<file path="src/rtl/hash_pipe_pkg.sv">
// Shared types for the hash pipeline scheduler: op encoding, tag record, write-op helper.
package hash_pipe_pkg;

  // Wide enough for any practical requester count; the top truncates to ID_WIDTH.
  localparam int TAG_ID_W = 8;

  typedef enum logic [1:0] {
    OP_LOOKUP = 2'd0,
    OP_INSERT = 2'd1,
    OP_DELETE = 2'd2
  } op_t;

  typedef struct packed {
    logic                valid;
    logic [TAG_ID_W-1:0] id;
    op_t                 op;
  } tag_t;

  // Insert and delete modify the table; everything else (including the reserved code) reads it.
  function automatic logic is_write(op_t op);
    return (op == OP_INSERT) || (op == OP_DELETE);
  endfunction

endpackage

</file>
<file path="src/rtl/hash_pipe_scheduler_rr_arbiter.sv">
// Round-robin arbiter: grants the first eligible index at or after the pointer, with wrap-around.
// The pointer moves to one past the winner only when the advance strobe accepts the grant.
module rr_arbiter #(
  parameter int NUM_REQ = 4
) (
  input  logic               clk,
  input  logic               reset,
  input  logic [NUM_REQ-1:0] eligible_i,
  input  logic               advance_i,
  output logic [NUM_REQ-1:0] grant_o,
  output logic               any_grant_o
);

  localparam int PW = (NUM_REQ > 1) ? $clog2(NUM_REQ) : 1;

  logic [PW-1:0] ptr_q;
  logic [PW-1:0] ptr_d;

  // Search upward from the pointer and precompute the pointer value following the winner.
  always_comb begin
    int idx;
    grant_o     = '0;
    any_grant_o = 1'b0;
    ptr_d       = ptr_q;
    idx         = 0;
    for (int k = 0; k < NUM_REQ; k++) begin
      idx = int'(ptr_q) + k;
      if (idx >= NUM_REQ) idx = idx - NUM_REQ;
      if (!any_grant_o && eligible_i[idx]) begin
        grant_o[idx] = 1'b1;
        any_grant_o  = 1'b1;
        ptr_d        = (idx == NUM_REQ - 1) ? '0 : PW'(idx + 1);
      end
    end
  end

  // Pointer register: holds unless a grant is actually consumed.
  always_ff @(posedge clk) begin
    if (reset) begin
      ptr_q <= '0;
    end else if (advance_i && any_grant_o) begin
      ptr_q <= ptr_d;
    end
  end

endmodule

</file>
<file path="src/rtl/hash_pipe_scheduler.sv">
// Shares one fixed-latency hash pipeline between NUM_REQ requesters.
// A tag delay line mirrors the external pipeline so each result is routed back to its issuer;
// a stalled response port freezes the whole pipeline through pipe_en.
// Optional macro HASH_PIPE_HAZARD_CHECK_EN adds a key delay line and holds off any requester
// whose key matches an in-flight insert/delete (read-after-write ordering per key).
//
// Handshake: a request transfers in a cycle where req_valid[i] && req_ready[i]; requesters keep
// valid/op/key stable until then. A response transfers when rsp_valid && rsp_ready; until then
// rsp_id/rsp_data hold because the pipeline does not advance.
module hash_pipe_scheduler
  import hash_pipe_pkg::*;
#(
  parameter int NUM_REQ      = 4,
  parameter int KEY_WIDTH    = 32,
  parameter int RESULT_WIDTH = 33,
  parameter int PIPE_DELAY   = 3,
  parameter int ID_WIDTH     = $clog2(NUM_REQ)
) (
  input  logic                          clk,
  input  logic                          reset,
  input  logic [NUM_REQ-1:0]            req_valid,
  input  logic [NUM_REQ*2-1:0]          req_op,
  input  logic [NUM_REQ*KEY_WIDTH-1:0]  req_key,
  output logic [NUM_REQ-1:0]            req_ready,
  output logic                          pipe_en,
  output logic                          pipe_valid_o,
  output logic [1:0]                    pipe_op_o,
  output logic [KEY_WIDTH-1:0]          pipe_key_o,
  input  logic [RESULT_WIDTH-1:0]       pipe_result_i,
  output logic                          rsp_valid,
  output logic [ID_WIDTH-1:0]           rsp_id,
  output logic [RESULT_WIDTH-1:0]       rsp_data,
  input  logic                          rsp_ready,
  output logic [$clog2(PIPE_DELAY+1)-1:0] in_flight
);

  localparam int IF_W = $clog2(PIPE_DELAY + 1);

  tag_t               tag_q [PIPE_DELAY];
  tag_t               tail;
  tag_t               issue_tag;
  logic [NUM_REQ-1:0] blocked;
  logic [NUM_REQ-1:0] eligible;
  logic [NUM_REQ-1:0] grant;
  logic               any_grant;
  logic [ID_WIDTH-1:0] gid;
  logic [IF_W-1:0]    in_flight_q;
  logic               rsp_fire;

  assign tail     = tag_q[PIPE_DELAY-1];
  assign pipe_en  = !tail.valid || rsp_ready;
  assign rsp_valid = tail.valid && !reset;
  assign rsp_id   = tail.id[ID_WIDTH-1:0];
  assign rsp_data = pipe_result_i;
  assign rsp_fire = rsp_valid && rsp_ready;

`ifdef HASH_PIPE_HAZARD_CHECK_EN
  logic [KEY_WIDTH-1:0] key_q [PIPE_DELAY];

  // Key delay line, shifting in lockstep with the tags; only meaningful where the tag is valid.
  always_ff @(posedge clk) begin
    if (pipe_en) begin
      key_q[0] <= pipe_key_o;
      for (int k = 1; k < PIPE_DELAY; k++) key_q[k] <= key_q[k-1];
    end
  end

  // A requester whose key hits any in-flight write must wait until that write has drained.
  always_comb begin
    blocked = '0;
    for (int i = 0; i < NUM_REQ; i++) begin
      for (int k = 0; k < PIPE_DELAY; k++) begin
        if (tag_q[k].valid && is_write(tag_q[k].op) &&
            key_q[k] == req_key[i*KEY_WIDTH +: KEY_WIDTH]) begin
          blocked[i] = 1'b1;
        end
      end
    end
  end
`else
  assign blocked = '0;
`endif

  // Nothing can issue while frozen or in reset.
  assign eligible  = req_valid & ~blocked & {NUM_REQ{pipe_en && !reset}};
  assign req_ready = grant;

  rr_arbiter #(.NUM_REQ(NUM_REQ)) u_arb (
    .clk        (clk),
    .reset      (reset),
    .eligible_i (eligible),
    .advance_i  (pipe_en),
    .grant_o    (grant),
    .any_grant_o(any_grant)
  );

  // Select the winner's op/key onto the issue port; zero when idle.
  always_comb begin
    gid          = '0;
    pipe_valid_o = any_grant;
    pipe_op_o    = '0;
    pipe_key_o   = '0;
    for (int i = 0; i < NUM_REQ; i++) begin
      if (grant[i]) begin
        gid        = ID_WIDTH'(i);
        pipe_op_o  = req_op[i*2 +: 2];
        pipe_key_o = req_key[i*KEY_WIDTH +: KEY_WIDTH];
      end
    end
    issue_tag.valid = any_grant;
    issue_tag.id    = TAG_ID_W'(gid);
    issue_tag.op    = op_t'(pipe_op_o);
  end

  // Tag delay line: shifts with the pipeline, reset discards everything in flight.
  always_ff @(posedge clk) begin
    if (reset) begin
      for (int k = 0; k < PIPE_DELAY; k++) tag_q[k] <= '0;
    end else if (pipe_en) begin
      tag_q[0] <= issue_tag;
      for (int k = 1; k < PIPE_DELAY; k++) tag_q[k] <= tag_q[k-1];
    end
  end

  // Occupancy counter: up on issue, down on delivered response.
  always_ff @(posedge clk) begin
    if (reset) begin
      in_flight_q <= '0;
    end else if (any_grant && !rsp_fire) begin
      in_flight_q <= in_flight_q + IF_W'(1);
    end else if (!any_grant && rsp_fire) begin
      in_flight_q <= in_flight_q - IF_W'(1);
    end
  end

  assign in_flight = in_flight_q;

endmodule

</file>
<file path="config.mk">
export PLATFORM = ihp-sg13g2
export DESIGN_NAME = hash_pipe_scheduler
export DESIGN_NICKNAME = d
export VERILOG_FILES = /design/src/rtl/hash_pipe_pkg.sv /design/src/rtl/hash_pipe_scheduler_rr_arbiter.sv /design/src/rtl/hash_pipe_scheduler.sv
export SDC_FILE = /design/constraint.sdc
export NUM_CORES = 1
export LEC_CHECK = 0
export BUFFER_PORTS_ARGS = -buffer_cell sg13g2_buf_2
export CORE_ASPECT_RATIO = 2
export CORE_MARGIN = 30
export CORE_UTILIZATION = 43
export CTS_BUF_LIST = sg13g2_buf_4
export DETAILED_ROUTE_END_ITERATION = 7
export GPL_TIMING_DRIVEN = 0
export PLACE_DENSITY = 0.92
export SETUP_SLACK_MARGIN = 0.5
export SYNTH_ARGS = -nofsm -noshare
export SYNTH_HDL_FRONTEND = slang
export SYNTH_SLANG_ARGS = --single-unit
</file>
<file path="constraint.sdc">
create_clock -name clk -period 1.15 [get_ports clk]
set_input_delay 0.0575 -clock clk [delete_from_list [all_inputs] [get_ports clk]]
set_output_delay 0.0575 -clock clk [all_outputs]
set_load 0.005 [all_outputs]
</file>
[Yosys cells after proc, flatten, opt, wreduce, memory -nomap -nowiden]
Memories as Yosys holds them, arrays and structs flattened.
Index checks and enable logic that the tools add are counted.
Storage, ports and cells
  register bits after elaboration: 4
  latch bits: 0
  bits in writable memories: 33
  bits in read-only memories: 0
  bits of input ports: 176
  output and inout bits: 78
  word-level logic and storage cells: 124
  memories: 1
Cells by class
  add/sub/neg operators: 13
  multiply operators: 0
  divide/modulo/power cells: 0
  order comparisons: 12
  eq/ne operators: 4
  shifts and indexed selects: 0
  multiplexer cells: 61
  bitwise logic cells: 7
  reduce and logical (&&, ||, !) cells: 24
Memory list
  tag_q: words 3, bits a word 11, rd ports 3, clocked after memory_dff 0, write ports 3, line hash_pipe_scheduler.sv:39  | tag_t tag_q [PIPE_DELAY];
Operator list (count)
  $mux 32: 8
  $eq 32x3->1 const B: 4
  $ge 32x1->1 const B: 4
  $lt 32x4->1 const B: 4
  $ge 32x4->1 const B: 3
  $sub 32x4->32 const B: 3
  $mux 11: 3
  $mux 2: 16
  $mux 1: 22
  $mux 4: 4
  $logic_and 1x1->1: 13
  $or 4x4->4: 3
  $add 2x2->2 const B: 4
  $bmux 1 s2: 4
  $demux 1 s2: 4
  $logic_not 1->1: 7
  $add 2x2->3 const B: 2
  $and 4x4->4: 1
  $reduce_bool 4->1: 1
  $sub 2x3->4 const B: 1
  $add 2x1->3 const B: 1
  $ge 2x3->1 const B: 1
  $or 1x1->1: 3
  $add 2x1->2 const B: 1
  other kinds (4): 4

[Depth between registers and ports, before layout]
Gate-level depths: netlist (run 1).
An unclocked memory read counts as a cell.
  depth after elaboration: 23
  depth in mapped cells: 8
  gate-level depth less buffers: 5

[Modules after synthesis]
A second synthesis (run 1) with hierarchy kept.
Unflattened totals
  cells, all modules: 344
  area, all modules: 3796.1 sq um
Modules (own cells, without submodules)
  hash_pipe_scheduler: times used 1, cells an instance 289, area an instance 3219.3 sq um, sequential area each 538.9 sq um
  rr_arbiter: times used 1, cells an instance 55, area an instance 576.9 sq um, sequential area each 98.0 sq um

[Worst setup path after synthesis (run 1)]
OpenSTA, ideal clock, no wires.
  kind: register -> register
  from: reg u_arb.ptr_q[0]
  to: reg u_arb.ptr_q[0]
  setup time: 0.122 ns
  arrival time: 0.861 ns
  required time: 1.028 ns
  setup slack: 0.167 ns
  cell stages (with the launch flop): 5
  path buffers: 0
  period minus slack after synthesis: 0.983 ns
  path through: dfrbpq_1 > inv_1 > mux4_1 > nor4_1 > mux2_1
On the way
  cells in the longest elaborated chain, start to end: 17
  elaborated cells on any way between the ends: 56
  classes of those cells: add/sub (11); order compare (4); eq/ne (4); mux (28); reduce/logical (9)
Ends and longest elaborated chain
  start: declaration: line hash_pipe_scheduler_rr_arbiter.sv:16  | logic [PW-1:0] ptr_q;
  start signal: assignment: line hash_pipe_scheduler_rr_arbiter.sv:42  | ptr_q <= ptr_d;
  parallel branches: the longest is 17 deep, another holds $sub 32x4->32
Several ways; the timed one is not identified. The select of a mux whose other input is x is not followed.
A chain may end at the register's enable or synchronous reset.

[Worst setup path after layout (run 1)]
  from: reg u_arb.ptr_q[1]
  to: out pipe_key_o[21]
On the way
  cells in the longest elaborated chain, start to end: 19
  elaborated cells on any way between the ends: 67
  classes of those cells: add/sub (7); order compare (12); mux (35); bitwise (3); reduce/logical (10)
Ends and longest elaborated chain
  parallel branches: the longest is 14 deep, another holds $sub 32x4->32
  $mux 4 *: line hash_pipe_scheduler_rr_arbiter.sv:29  | if (!any_grant_o && eligible_i[idx]) begin
  $mux 32 (3 in a row): line hash_pipe_scheduler.sv:104  | if (grant[i]) begin
  $mux 32 *: line hash_pipe_scheduler.sv:104
  end: declaration: line hash_pipe_scheduler.sv:28  | output logic [KEY_WIDTH-1:0] pipe_key_o,
Every way passes the cells marked *. The select of a mux whose other input is x is not followed.

==> results of run 1 <==
report_power, final:
part	internal [uW]	switching, uW
registers	679	31.7
logic	1460	973
clock network	98.8	94.4
total	2230	1100
cells in the final DEF (no fill, tap or decap), types with 3 or more instances in the layout:
cell / Yosys / layout
o21ai_1: 4 / 4
dfrbpq_1: 13 / 10
nand4_1: 68 / 68
buf_2: 10 / 234
nand3_1: 72 / 72
buf_16: 1 / 25
or2_1: 4 / 4
inv_1: 7 / 6
nand2_1: 15 / 6
mux2_1: 4 / 4
buf_8: 19 / 34
buf_4: 6 / 22
nor2_1: 7 / 4
and3_1: 34 / 34
nand3b_1: 35 / 35
nor3_1: 3 / 3
a21oi_2: 1 / 6
buf_1: 48 / 85
dfrbpq_2: 0 / 3
nor2b_1: 8 / 7
tiehi: 1 / 13
nand2_2: 0 / 9
nor2_2: 0 / 3
cell families (layout without fill, tap and decap cells):
kind of cell / after synthesis / count (layout) / share of synthesized area (%)
AOI/OAI and AO/OA: 16 / 16 / 3.539
DFF: 13 / 13 / 13.51
other: 1 / 13 / 0.1539
muxes: 5 / 5 / 2.347
buffers and inverters: 92 / 409 / 22.66
and+or+nand+nor: 257 / 257 / 57.18
xor gates and xnor gates: 2 / 2 / 0.6156
worst paths after layout:
kind                       start        endpoint  slack [ns]  cells past startpoint
hold / removal             reset    in_flight[1]        0.17                      3
setup reg to reg    tag_q[0][32]    in_flight[1]       -0.21                     11
setup / recovery  u_arb.ptr_q[1]  pipe_key_o[21]       -0.38                     11
hold reg to reg     tag_q[0][21]    tag_q[0][21]        0.31                      2
worst reg2reg max path, stage by stage (launching register included):
cell      delay, ns
dfrbpq_2       0.20
nor2b_2        0.09
buf_8          0.08
buf_16         0.08
buf_8          0.07
buf_16         0.07
buf_16         0.07
buf_16         0.07
buf_16         0.07
nor3_2         0.13
mux2_1         0.20
mux2_1         0.13
routing by layer:
metal	vias up	wire length, um
Metal2	2219	12500
Metal4	15	2202
Metal5	-	167
Metal1	2050	-
Metal3	415	12580
metrics by stage:
step | setup slack, ns | total power (uW) | area [sq um]
after detailed placement | -0.6119 | 2361 | 7151
after global routing | -0.4513 | 3465 | 8912
final | -0.3821 | 3333 | 8912
after floorplan | 0.2217 | 1694 | 4864
after global placement | 0.01425 | 2248 | 6824
after CTS | -0.2754 | 3025 | 8344
flip-flops by register name, indices dropped and copies added, names as in the netlist:
signal,flops
tag_q,9
in_flight,2
u_arb.ptr_q,2
final cells by class:
| type | count | area [sq um] | share of cell area, % |
|---|---|---|---|
| plain buffers | 84 | 1198 | 13.44 |
| repair buffers | 313 | 3754 | 42.12 |
| multi-input cells | 280 | 3099 | 34.77 |
| tie cells | 13 | 94.35 | 1.059 |
| clock inverters | 1 | 5.443 | 0.06107 |
| clock buffers | 3 | 43.55 | 0.4886 |
| inverters | 8 | 76.20 | 0.8550 |
| flip-flops and latches | 13 | 642.3 | 7.207 |
timing repair:
item	4_1_cts	5_1_grt
gates resized for setup	126	44
setup buffers	25	27
endpoints found under the setup margin	54	54
pin swaps	49	54
==> out/qor.json, run 1 <==
{
  "status": "finished with violations",
  "failed_checks": "negative setup slack",
  "finalHoldViolations": 0,
  "critPathCaptureType": "output port",
  "antenna_violations_before_repair": 0,
  "nWellTaps": 0,
  "ys.warnings.count": 1,
  "crit_path_max_incr_delay_ns": 0.19,
  "placementRows": 39,
  "synthMostInstantiatedCell": "nand3_1",
  "place_inst": 659,
  "cts.sinks": 13,
  "final_min_period_over_clock_period_pct": 133.2,
  "worst_pin_slew_ns": 0.2388,
  "use_metal2_pct": 27.33,
  "gr_metal4_demand_resource_pct": 0.6167,
  "critical_path_buf_inv_count": 7,
  "cts_hold_buf": 0,
  "busiest_layer": "Metal2",
  "global_route.usage.metal3_pct": 19.94,
  "max_freq_mhz": 652.7,
  "drtPass1Iterations": 5,
  "hpwl_after_detailed_placement_um": 19540,
  "finalNetCount": 892,
  "route.detailed.vias_per_inst": 6.572,
  "fillCellCount": 394,
  "iteration_0_drc_markers": 529,
  "leakagePower_uw": 0.2386,
  "post-route-min-period_ns": 1.532,
  "grt_pass1_vias": 4221,
  "worst-setup-path-type": "register to output port",
  "grt_start_max_net_pins": 9,
  "drt-wirelength-per-cell_um": 38.39,
  "final.setup.worst_slack_ns": -0.3821,
  "insertedDiodeCount": 0,
  "cts-root-buf": "buf_4",
  "syn_area_per_cell_sq_um": 12.22,
  "total_clock_buffers_created_by_cts": 3,
  "cts_tree": "done",
  "synth_top_cells_by_count": "nand3_1 (72), nand4_1 (68), buf_1 (48), nand3b_1 (35), and3_1 (34)",
  "startpoint_type": "register",
  "cpMaxStageDelayCell": "dfrbpq_2",
  "relative_slew_margins_pct": 90.47,
  "remaining_drc_errors": 0,
  "place_congestion": 0.6313,
  "floorplan_die_area_sq_mm": 0.02790,
  "grt_pass1_wl_um": 35070,
  "hold-worst-slack_ns": 0.1680,
  "final_util_pct": 82.32,
  "required_ns": 1.09,
  "totalNegativeSetupSlack_ns": -11.59,
  "synth_top_cells_by_area": "nand4_1 (16%), nand3_1 (14%), dfrbpq_1 (14%), buf_8 (9.5%), nand3b_1 (9.4%)",
  "portBuffers": 216,
  "i_o_pin_count": 254,
  "ant_nets": 0,
  "ctsLongestPathBuffers": 2,
  "netlist-cell-type-count": 34,
  "detailroute.via_count": 4699,
  "post-synth-top-area-cell": "nand4_1",
  "p_per_area_mw_per_mm2": 374.0,
  "layoutNonFillerInstCount": 715,
  "max_cap_violations": 0,
  "initial_util_pct": 43.56,
  "grtUsageTotal_pct": 11.76,
  "max_fanout_violation_count": 0,
  "yosys.area.top_type_share_pct": 15.70,
  "path_delay_family": "buffers and inverters",
  "ys_ff_latch": 13,
  "area.growth.synth_to_final_pct": 89.00,
  "x_dimension_of_the_die_um": 134.1,
  "ys_seq_area_share_pct": 13.51,
  "postSynth.topFlopCell": "dfrbpq_1",
  "placeableCoreArea_sq_mm": 0.01083,
  "setup_viol": 46,
  "crit_chain": "buf_8 -> buf_16 -> buf_2 -> nand2b_1 -> a221oi_1 -> buf_4 -> buf_8 -> buf_16 -> nand3_1 -> nand4_1 -> buf_2",
  "netlist_instances": 386,
  "fp.dieH_um": 208.1,
  "hold_class": "input pin to register",
  "clock_tree.htree_level_count": 1,
  "worstPathMaxFanout": 8,
  "global_route.overflow_total": 0,
  "cts.reportedPaths.clkPinSlew_ns": 0.05,
  "ir_worst_vdd_mv": 6.231,
  "worstSkewPairLatency_ns": 0.18,
  "route.final.wire_length_um": 27450,
  "finalMaxSlewViolations": 0,
  "critical_path_arrival_ns": 1.47,
  "layout-drive-gt1-share_pct": 48.39,
  "post_synth_instance_area_sq_mm": 0.004716,
  "rsz0062_at_grt": "true",
  "clock-skew-final_ns": 0.003527
}
Power figures use the tool's default switching activity.
==> run 2, diff against run 1 <==
Settings changed: CORE_UTILIZATION 43 to 39, GPL_TIMING_DRIVEN 0 to not set, PLACE_DENSITY 0.92 to 0.88.
Clock period 1.15 ns to 1.4 ns, I/O delays scaled along.
==> run 2 against run 1 <==
Compared with the run above:
- the run still ends with negative setup slack unresolved
- clock-buffer cell count is the same
- sequential cell count is the same
- critical path depth is 2 lower
- global-route usage decreased by 2.9 points
- core utilization is 23 points lower
- non-clock buffer count fell by 93
- routed wire length is 24% lower
- first-iteration DRC count is 32% lower
- die area rose by 6.4%
==> out/qor.json, run 2 (same netlist as run 1, synthesis figures left out) <==
{
  "failed_checks": "negative setup slack",
  "max_cap_violations": {"value": 0, "change": "unchanged"},
  "leakagePower": {"value": 0.3691, "unit": "uW", "change": "+55%"},
  "max_fanout_violation_count": {"value": 0, "change": "unchanged"},
  "power.net_switching": {"value": 750.3, "unit": "uW", "change": "-32%"},
  "post-route-min-period_ns": 1.404,
  "worst_pin_slew": {"value": 0.2236, "unit": "ns", "change": "-0.01525 ns"},
  "internal_power": {"value": 1413, "unit": "uW", "change": "-37%"},
  "most-common-layout-cells": "buf_2 (214), nand3_1 (72), nand4_1 (68)",
  "finalHoldViolations": {"value": 0, "change": "unchanged"},
  "worstSkewPairLatency": {"value": 0.18, "unit": "ns", "change": "about the same"},
  "nWellTaps": {"value": 0, "change": "unchanged"},
  "layout-drive-gt1-share": {"value": 44.37, "unit": "%", "change": "-4.0 points"},
  "grt_pass1_vias": {"value": 3816, "change": "-9.6%"},
  "reg2reg_slack": {"value": 0.25, "unit": "ns", "change": "+0.46 ns"},
  "relative_slew_margins": {"value": 91.08, "unit": "%", "change": "+0.61 points"},
  "metal3_length": {"value": 11540, "unit": "um", "change": "-8.3%"},
  "area.growth.synth_to_final_pct": 50.02,
  "clock_tree.htree_level_count": {"value": 1, "change": "unchanged"},
  "grt_pass1_wl": {"value": 28740, "unit": "um", "change": "-18%"},
  "timing.rr.start": "u_arb.ptr_q[0]",
  "portBuffers": {"value": 187, "change": "-13%"},
  "power.share.switching": {"value": 34.68, "unit": "%", "change": "+1.7 points"},
  "cts.reportedPaths.clkPinSlew": {"value": 0.05, "unit": "ns", "change": "about the same"},
  "required": {"value": 1.33, "unit": "ns", "change": "+0.24 ns"},
  "remaining_drc_errors": {"value": 0, "change": "unchanged"},
  "max_freq_mhz": 712.1,
  "critPathCaptureType": "output port",
  "total_clock_buffers_created_by_cts": {"value": 3, "change": "unchanged"},
  "initial_util": {"value": 39.37, "unit": "%", "change": "-4.2 points"},
  "drt-metal2-wl": {"value": 8299, "unit": "um", "change": "-34%"},
  "hpwl_after_detailed_placement": {"value": 16340, "unit": "um", "change": "-16%"},
  "hold_class": "input pin to output port",
  "clkPwrFrac": {"value": 7.6, "unit": "%", "change": "+1.8 points"},
  "registers.top_by_ff_count": "tag_q",
  "x_dimension_of_the_die": {"value": 137.8, "unit": "um", "change": "+2.8%"},
  "layout.cells.most_common": "buf_2",
  "hold-path-endpoint": "rsp_data[13]",
  "route.detailed.vias_per_inst": {"value": 6.373, "change": "-3.0%"},
  "antenna_violations_before_repair": {"value": 0, "change": "unchanged"},
  "route.final.wire_length": {"value": 20870, "unit": "um", "change": "-24%"},
  "combinational_power_share": {"value": 65.5, "unit": "%", "change": "-7.4 points"},
  "final_min_period_over_clock_period_pct": 100.3,
  "finalPower": {"value": 2164, "unit": "uW", "change": "-35%"},
  "cts_tree": "done",
  "startpoint_type": "register",
  "ir_worst_vdd": {"value": 6.471, "unit": "mV", "change": "+3.8%"},
  "r2r-end": "tag_q[0][3]",
  "i_o_pin_count": {"value": 254, "change": "unchanged"},
  "global_route.overflow_total": {"value": 0, "change": "unchanged"},
  "ff2ff_path_depth": {"value": 8, "change": "-3"},
  "cts-root-buf": "buf_4",
  "finalMaxSlewViolations": {"value": 0, "change": "unchanged"},
  "largest_register_ff_count": {"value": 9, "change": "unchanged"},
  "cts.sinks": {"value": 13, "change": "unchanged"},
  "placeableCoreArea": {"value": 0.01198, "unit": "sq mm", "change": "+11%"},
  "ant_nets": {"value": 0, "change": "unchanged"},
  "p_per_area": {"value": 305.8, "unit": "mW/mm^2", "change": "-18%"},
  "fp.dieH": {"value": 215.5, "unit": "um", "change": "+3.6%"},
  "grtUsageTotal": {"value": 8.884, "unit": "%", "change": "-2.9 points"},
  "finalNetCount": {"value": 799, "change": "-10%"},
  "ctsLongestPathBuffers": {"value": 2, "change": "unchanged"},
  "setup_viol": {"value": 2, "change": "-96%"},
  "drtPass1Iterations": {"value": 4, "change": "-1"},
  "timing.critical_path.from": "u_arb.ptr_q[0]",
  "drt-wirelength-per-cell": {"value": 33.56, "unit": "um", "change": "-13%"},
  "worstHoldPathCells": {"value": 0, "change": "-3"},
  "metal4WireLength": {"value": 1033, "unit": "um", "change": "-53%"},
  "floorplan_die_area": {"value": 0.02969, "unit": "sq mm", "change": "+6.4%"},
  "worst-setup-path-type": "register to output port",
  "status": "finished with violations",
  "routed.top_layer": "Metal4",
  "hold-worst-slack": {"value": 0.1400, "unit": "ns", "change": "-0.02802 ns"},
  "timing.hold.worst.start": "pipe_result_i[13]",
  "insertedDiodeCount": {"value": 0, "change": "unchanged"},
  "grt_start_max_net_pins": {"value": 9, "change": "unchanged"},
  "clock-skew-final": {"value": 0.007569, "unit": "ns", "change": "+0.004042 ns"},
  "power.share.sequential": {"value": 26.9, "unit": "%", "change": "+5.6 points"},
  "cts_hold_buf": {"value": 0, "change": "unchanged"},
  "place_congestion": {"value": 0.6466, "change": "+2.4%"},
  "critical_path_arrival": {"value": 1.33, "unit": "ns", "change": "-0.14 ns"},
  "iteration_0_drc_markers": {"value": 358, "change": "-32%"},
  "final.setup.worst_slack": {"value": -0.004288, "unit": "ns", "change": "+0.3778 ns"},
  "detailroute.via_count": {"value": 3964, "change": "-16%"},
  "rsz0062_at_grt": "true",
  "worstPathMaxFanout": {"value": 7, "change": "-1"},
  "placementRows": {"value": 41, "change": "+5.1%"}
}
-- run 2: changes by cell type in the layout (fill, tap and decap cells not counted), sizes merged --
| cell | change |
|---|---|
| buf | -93 |
-- run 2: worst max-delay path by stage --
stage / endpoint / slack [ns] / cells past startpoint
after floorplan: in_flight[1] / 0.47 / 5
after global placement: pipe_key_o[0] / 0.16 / 9
after detailed placement: pipe_key_o[20] / 0.11 / 9
after CTS: pipe_key_o[20] / 0.008 / 8
after global routing: pipe_key_o[31] / -0.08 / 9
final: pipe_key_o[31] / -0.004 / 9
-- run 2: cell type report --
type	count	area, sq um
inverters	8	50.80
fillers	650	4903
flip-flops and latches	13	642.3
multi-input cells	280	3084
clock inverters	1	5.443
clock buffers	3	43.55
repair buffers	304	3153
tie cells	13	94.35
-- run 2: critical path, stage by stage (launching register included) --
cell and delay, ns:
dfrbpq_2 0.22, buf_2 0.10, buf_1 0.08, o21ai_1 0.07, mux2_2 0.20, buf_8 0.10, buf_2 0.10, nand3_1 0.05
nand4_1 0.12, buf_2 0.11
-- run 2: power groups by stage --
stage	combinational [uW]	clock [uW]	sequential, uW
after detailed placement	1090	0	589
after floorplan	806	0	579
final	1420	164	583
after CTS	1300	166	579
after global routing	1500	182	586
after global placement	1070	0	585
-- run 2: per-stage QoR --
step                      cells  worst slack, ns  area, sq um  utilization (%)  setup TNS, ns
after floorplan             398           0.4684         4828                -              0
after global placement      577           0.1615         6105            50.98              0
after detailed placement    577           0.1104         6105            50.98              0
after CTS                   616         0.007953         6760            56.45              0
after global routing        622         -0.08467         7074            59.07         -1.526
final                       622        -0.004288         7074            59.07      -0.005058
-- run 2: repair_timing --
item                       CTS  global route
hold endpoints to repair     0             0
pin swaps                   10            15
setup buffers               35             6
resized for setup           58            37
setup endpoints to repair   53            52
-- run 2: metal layers --
layer   global-route usage (%)  vias up
Metal1                       -     1864
Metal3                   17.34      223
Metal5                       0        -
Metal2                   18.06     1877
Metal4                  0.1100        0
==> run 3, diff against run 2 <==
Settings changed: SETUP_SLACK_MARGIN 0.5 to not set.
==> run 3 against run 2 <==
Compared with the run above:
- setup slack improved by 0.057 ns
- fmax rose by 4.3%
- clock-buffer cell count stayed put
- the run now ends clean
- register-to-register slack hardly changed
- cell count fell by 2.6%
- sequential share of layout area increased by 0.97 points
- clock power down 3%
- sequential power about the same
- total power down 9.5%
- via count decreased by 5.7%
- combinational power shrank 14%
- cell area down 9.6%
==> out/qor.json, run 3 (same netlist as run 1, synthesis figures left out) <==
{
  "final.setup.worst_slack": {"value": 0.05310, "unit": "ns", "change": "+0.05739 ns"},
  "placementRows": {"value": 41, "change": "unchanged"},
  "cts.sinks": {"value": 13, "change": "unchanged"},
  "worstHoldPathCells": {"value": 0, "change": "unchanged"},
  "hpwl_after_detailed_placement": {"value": 16360, "unit": "um", "change": "+0.12%"},
  "x_dimension_of_the_die": {"value": 137.8, "unit": "um", "change": "unchanged"},
  "leakagePower": {"value": 0.3878, "unit": "uW", "change": "+5.1%"},
  "metal4WireLength": {"value": 508, "unit": "um", "change": "-51%"},
  "cts_hold_buf": {"value": 0, "change": "unchanged"},
  "antenna_violations_before_repair": {"value": 0, "change": "unchanged"},
  "worst-setup-path-type": "register to output port",
  "layoutNonFillerInstCount": {"value": 606, "change": "-2.6%"},
  "layout-drive-gt1-share": {"value": 38.45, "unit": "%", "change": "-5.9 points"},
  "grt_start_max_net_pins": {"value": 9, "change": "unchanged"},
  "max_cap_violations": {"value": 0, "change": "unchanged"},
  "finalMaxSlewViolations": {"value": 0, "change": "unchanged"},
  "relative_slew_margins": {"value": 91.28, "unit": "%", "change": "+0.20 points"},
  "i_o_pin_count": {"value": 254, "change": "unchanged"},
  "grtUsageTotal": {"value": 8.106, "unit": "%", "change": "-0.78 points"},
  "final_min_period_over_clock_period": {"value": 96.21, "unit": "%", "change": "-4.1 points"},
  "portBuffers": {"value": 187, "change": "unchanged"},
  "clock_tree.htree_level_count": {"value": 1, "change": "unchanged"},
  "placeableCoreArea": {"value": 0.01198, "unit": "sq mm", "change": "unchanged"},
  "critPathCaptureType": "output port",
  "largest_register_ff_count": {"value": 9, "change": "unchanged"},
  "finalNetCount": {"value": 783, "change": "-2.0%"},
  "worstPathMaxFanout": {"value": 8, "change": "+1"},
  "startpoint_type": "register",
  "fp.dieH": {"value": 215.5, "unit": "um", "change": "unchanged"},
  "detailroute.via_count": {"value": 3740, "change": "-5.7%"},
  "worstSkewPairLatency": {"value": 0.17, "unit": "ns", "change": "about the same"},
  "most-common-layout-cells": "buf_2 (212), nand3_1 (72), nand4_1 (68), buf_1 (68), nand3b_1 (35)",
  "status": "finished, final reports clean",
  "floorplan_die_area": {"value": 0.02969, "unit": "sq mm", "change": "unchanged"},
  "max_fanout_violation_count": {"value": 0, "change": "unchanged"},
  "rsz0062_at_grt": "true",
  "drt-metal2-wl": {"value": 7212, "unit": "um", "change": "-13%"},
  "final_util": {"value": 53.37, "unit": "%", "change": "-5.7 points"},
  "layout.cells.most_common": "buf_2",
  "drt-wirelength-per-cell": {"value": 31.36, "unit": "um", "change": "-6.5%"},
  "grt_pass1_wl": {"value": 26100, "unit": "um", "change": "-9.2%"},
  "insertedDiodeCount": {"value": 0, "change": "unchanged"},
  "grt_pass1_vias": {"value": 3582, "change": "-6.1%"},
  "totalNegativeSetupSlack": {"value": 0, "unit": "ns", "change": "+0.005058 ns"},
  "nWellTaps": {"value": 0, "change": "unchanged"},
  "area.growth.synth_to_final_pct": 35.55,
  "hold_class": "input pin to output port",
  "post-route-min-period": {"value": 1.347, "unit": "ns", "change": "-0.05739 ns"},
  "clock-skew-final": {"value": 0.003223, "unit": "ns", "change": "-0.004346 ns"},
  "finalHoldViolations": {"value": 0, "change": "unchanged"},
  "metal3_length": {"value": 11290, "unit": "um", "change": "-2.2%"},
  "initial_util": {"value": 39.37, "unit": "%", "change": "unchanged"},
  "ir_worst_vdd": {"value": 3.285, "unit": "mV", "change": "-49%"},
  "route.final.wire_length": {"value": 19010, "unit": "um", "change": "-8.9%"},
  "global_route.overflow_total": {"value": 0, "change": "unchanged"},
  "cts-root-buf": "buf_4",
  "place_inst": {"value": 579, "change": "+0.35%"},
  "ant_nets": {"value": 0, "change": "unchanged"},
  "place_worst_setup_slack": {"value": 0.1336, "unit": "ns", "change": "+0.02316 ns"},
  "setup_viol": {"value": 0, "change": "-2"},
  "max_freq": {"value": 742.4, "unit": "MHz", "change": "+4.3%"},
  "critical_path_arrival": {"value": 1.28, "unit": "ns", "change": "-0.05 ns"},
  "p_per_area": {"value": 306.3, "unit": "mW/mm^2", "change": "+0.14%"},
  "worst_pin_slew": {"value": 0.2186, "unit": "ns", "change": "-0.004956 ns"},
  "iteration_0_drc_markers": {"value": 288, "change": "-20%"},
  "route.detailed.vias_per_inst": {"value": 6.172, "change": "-3.2%"},
  "remaining_drc_errors": {"value": 0, "change": "unchanged"},
  "required": {"value": 1.33, "unit": "ns", "change": "about the same"},
  "ff2ff_path_depth": {"value": 5, "change": "-3"},
  "cts.reportedPaths.clkPinSlew": {"value": 0.05, "unit": "ns", "change": "about the same"},
  "cts_tree": "done",
  "ctsLongestPathBuffers": {"value": 2, "change": "unchanged"},
  "total_clock_buffers_created_by_cts": {"value": 3, "change": "unchanged"},
  "registers.top_by_ff_count": "tag_q",
  "place_congestion": {"value": 0.6450, "change": "-0.25%"},
  "drtPass1Iterations": {"value": 4, "change": "unchanged"}
}
==> run 3: cell count changes in the layout (fill, tap and decap cells not counted), moves of 2 or more <==
| cell | previous run | this run |
|---|---|---|
| buf_4 | 14 | 9 |
| buf_2 | 214 | 212 |
| buf_16 | 7 | 0 |
| buf_8 | 13 | 2 |
| a21oi_2 | 7 | 1 |
| nor2_1 | 4 | 7 |
| nand2_2 | 6 | 0 |
| a21oi_1 | 1 | 7 |
| nor2_2 | 3 | 0 |
| buf_1 | 59 | 68 |
| nand2_1 | 9 | 15 |
==> run 3: critical path: stages (launching register included) <==
cell and delay (ns):
dfrbpq_2 0.23, buf_2 0.11, mux2_2 0.20, buf_4 0.11, buf_2 0.12, nand3_1 0.07
nand4_1 0.14, buf_2 0.12
==> run 3: area by class of cell <==
| class | instances | area, sq um |
|---|---|---|
| fillers | 725 | 5585 |
| multi-input cells | 280 | 3006 |
| clock inverters | 1 | 5.443 |
| repair buffers | 288 | 2551 |
| inverters | 8 | 48.99 |
| flip-flops and latches | 13 | 642.3 |
| tie cells | 13 | 94.35 |
| clock buffers | 3 | 43.55 |
==> run 3: final timing paths <==
path              slack (ns)               from        endpoint
hold / removal          0.14  pipe_result_i[13]    rsp_data[13]
setup / recovery        0.05     u_arb.ptr_q[1]  pipe_key_o[30]
hold reg to reg         0.30       tag_q[0][25]    tag_q[0][25]
setup reg to reg        0.24     u_arb.ptr_q[0]  u_arb.ptr_q[0]
==> run 3: stage by stage <==
| step | hold slack, ns | area (sq um) | total power (uW) |
|---|---|---|---|
| floorplan | 0.1935 | 4803 | 1378 |
| global placement | 0.1400 | 6087 | 1645 |
| detailed placement | 0.1400 | 6087 | 1671 |
| CTS | 0.1400 | 6171 | 1854 |
| global route | 0.1400 | 6392 | 2058 |
| finish | 0.1400 | 6392 | 1958 |
==> run 3: timing repair <==
item,4_1_cts,5_1_grt
endpoints found under the setup margin,29,34
pin swaps,1,4
setup buffers,2,21
cloned,0,0
gates resized for setup,11,20
==> run 3: where the power goes <==
group / total (uW) / internal (uW) / switching [uW]
Sequential: 584 / 558 / 26.2
Clock: 159 / 81.2 / 77.3
Combinational: 1220 / 633 / 582
==> run 3: layer usage <==
| layer | vias to the layer above | share of wire, % | global-route usage, % |
|---|---|---|---|
| Metal1 | 1822 | - | - |
| Metal2 | 1786 | 38 | 14.98 |
| Metal3 | 132 | 59 | 16.97 |
| Metal4 | 0 | 2.7 | 0.06286 |
| Metal5 | - | 0 | 0 |
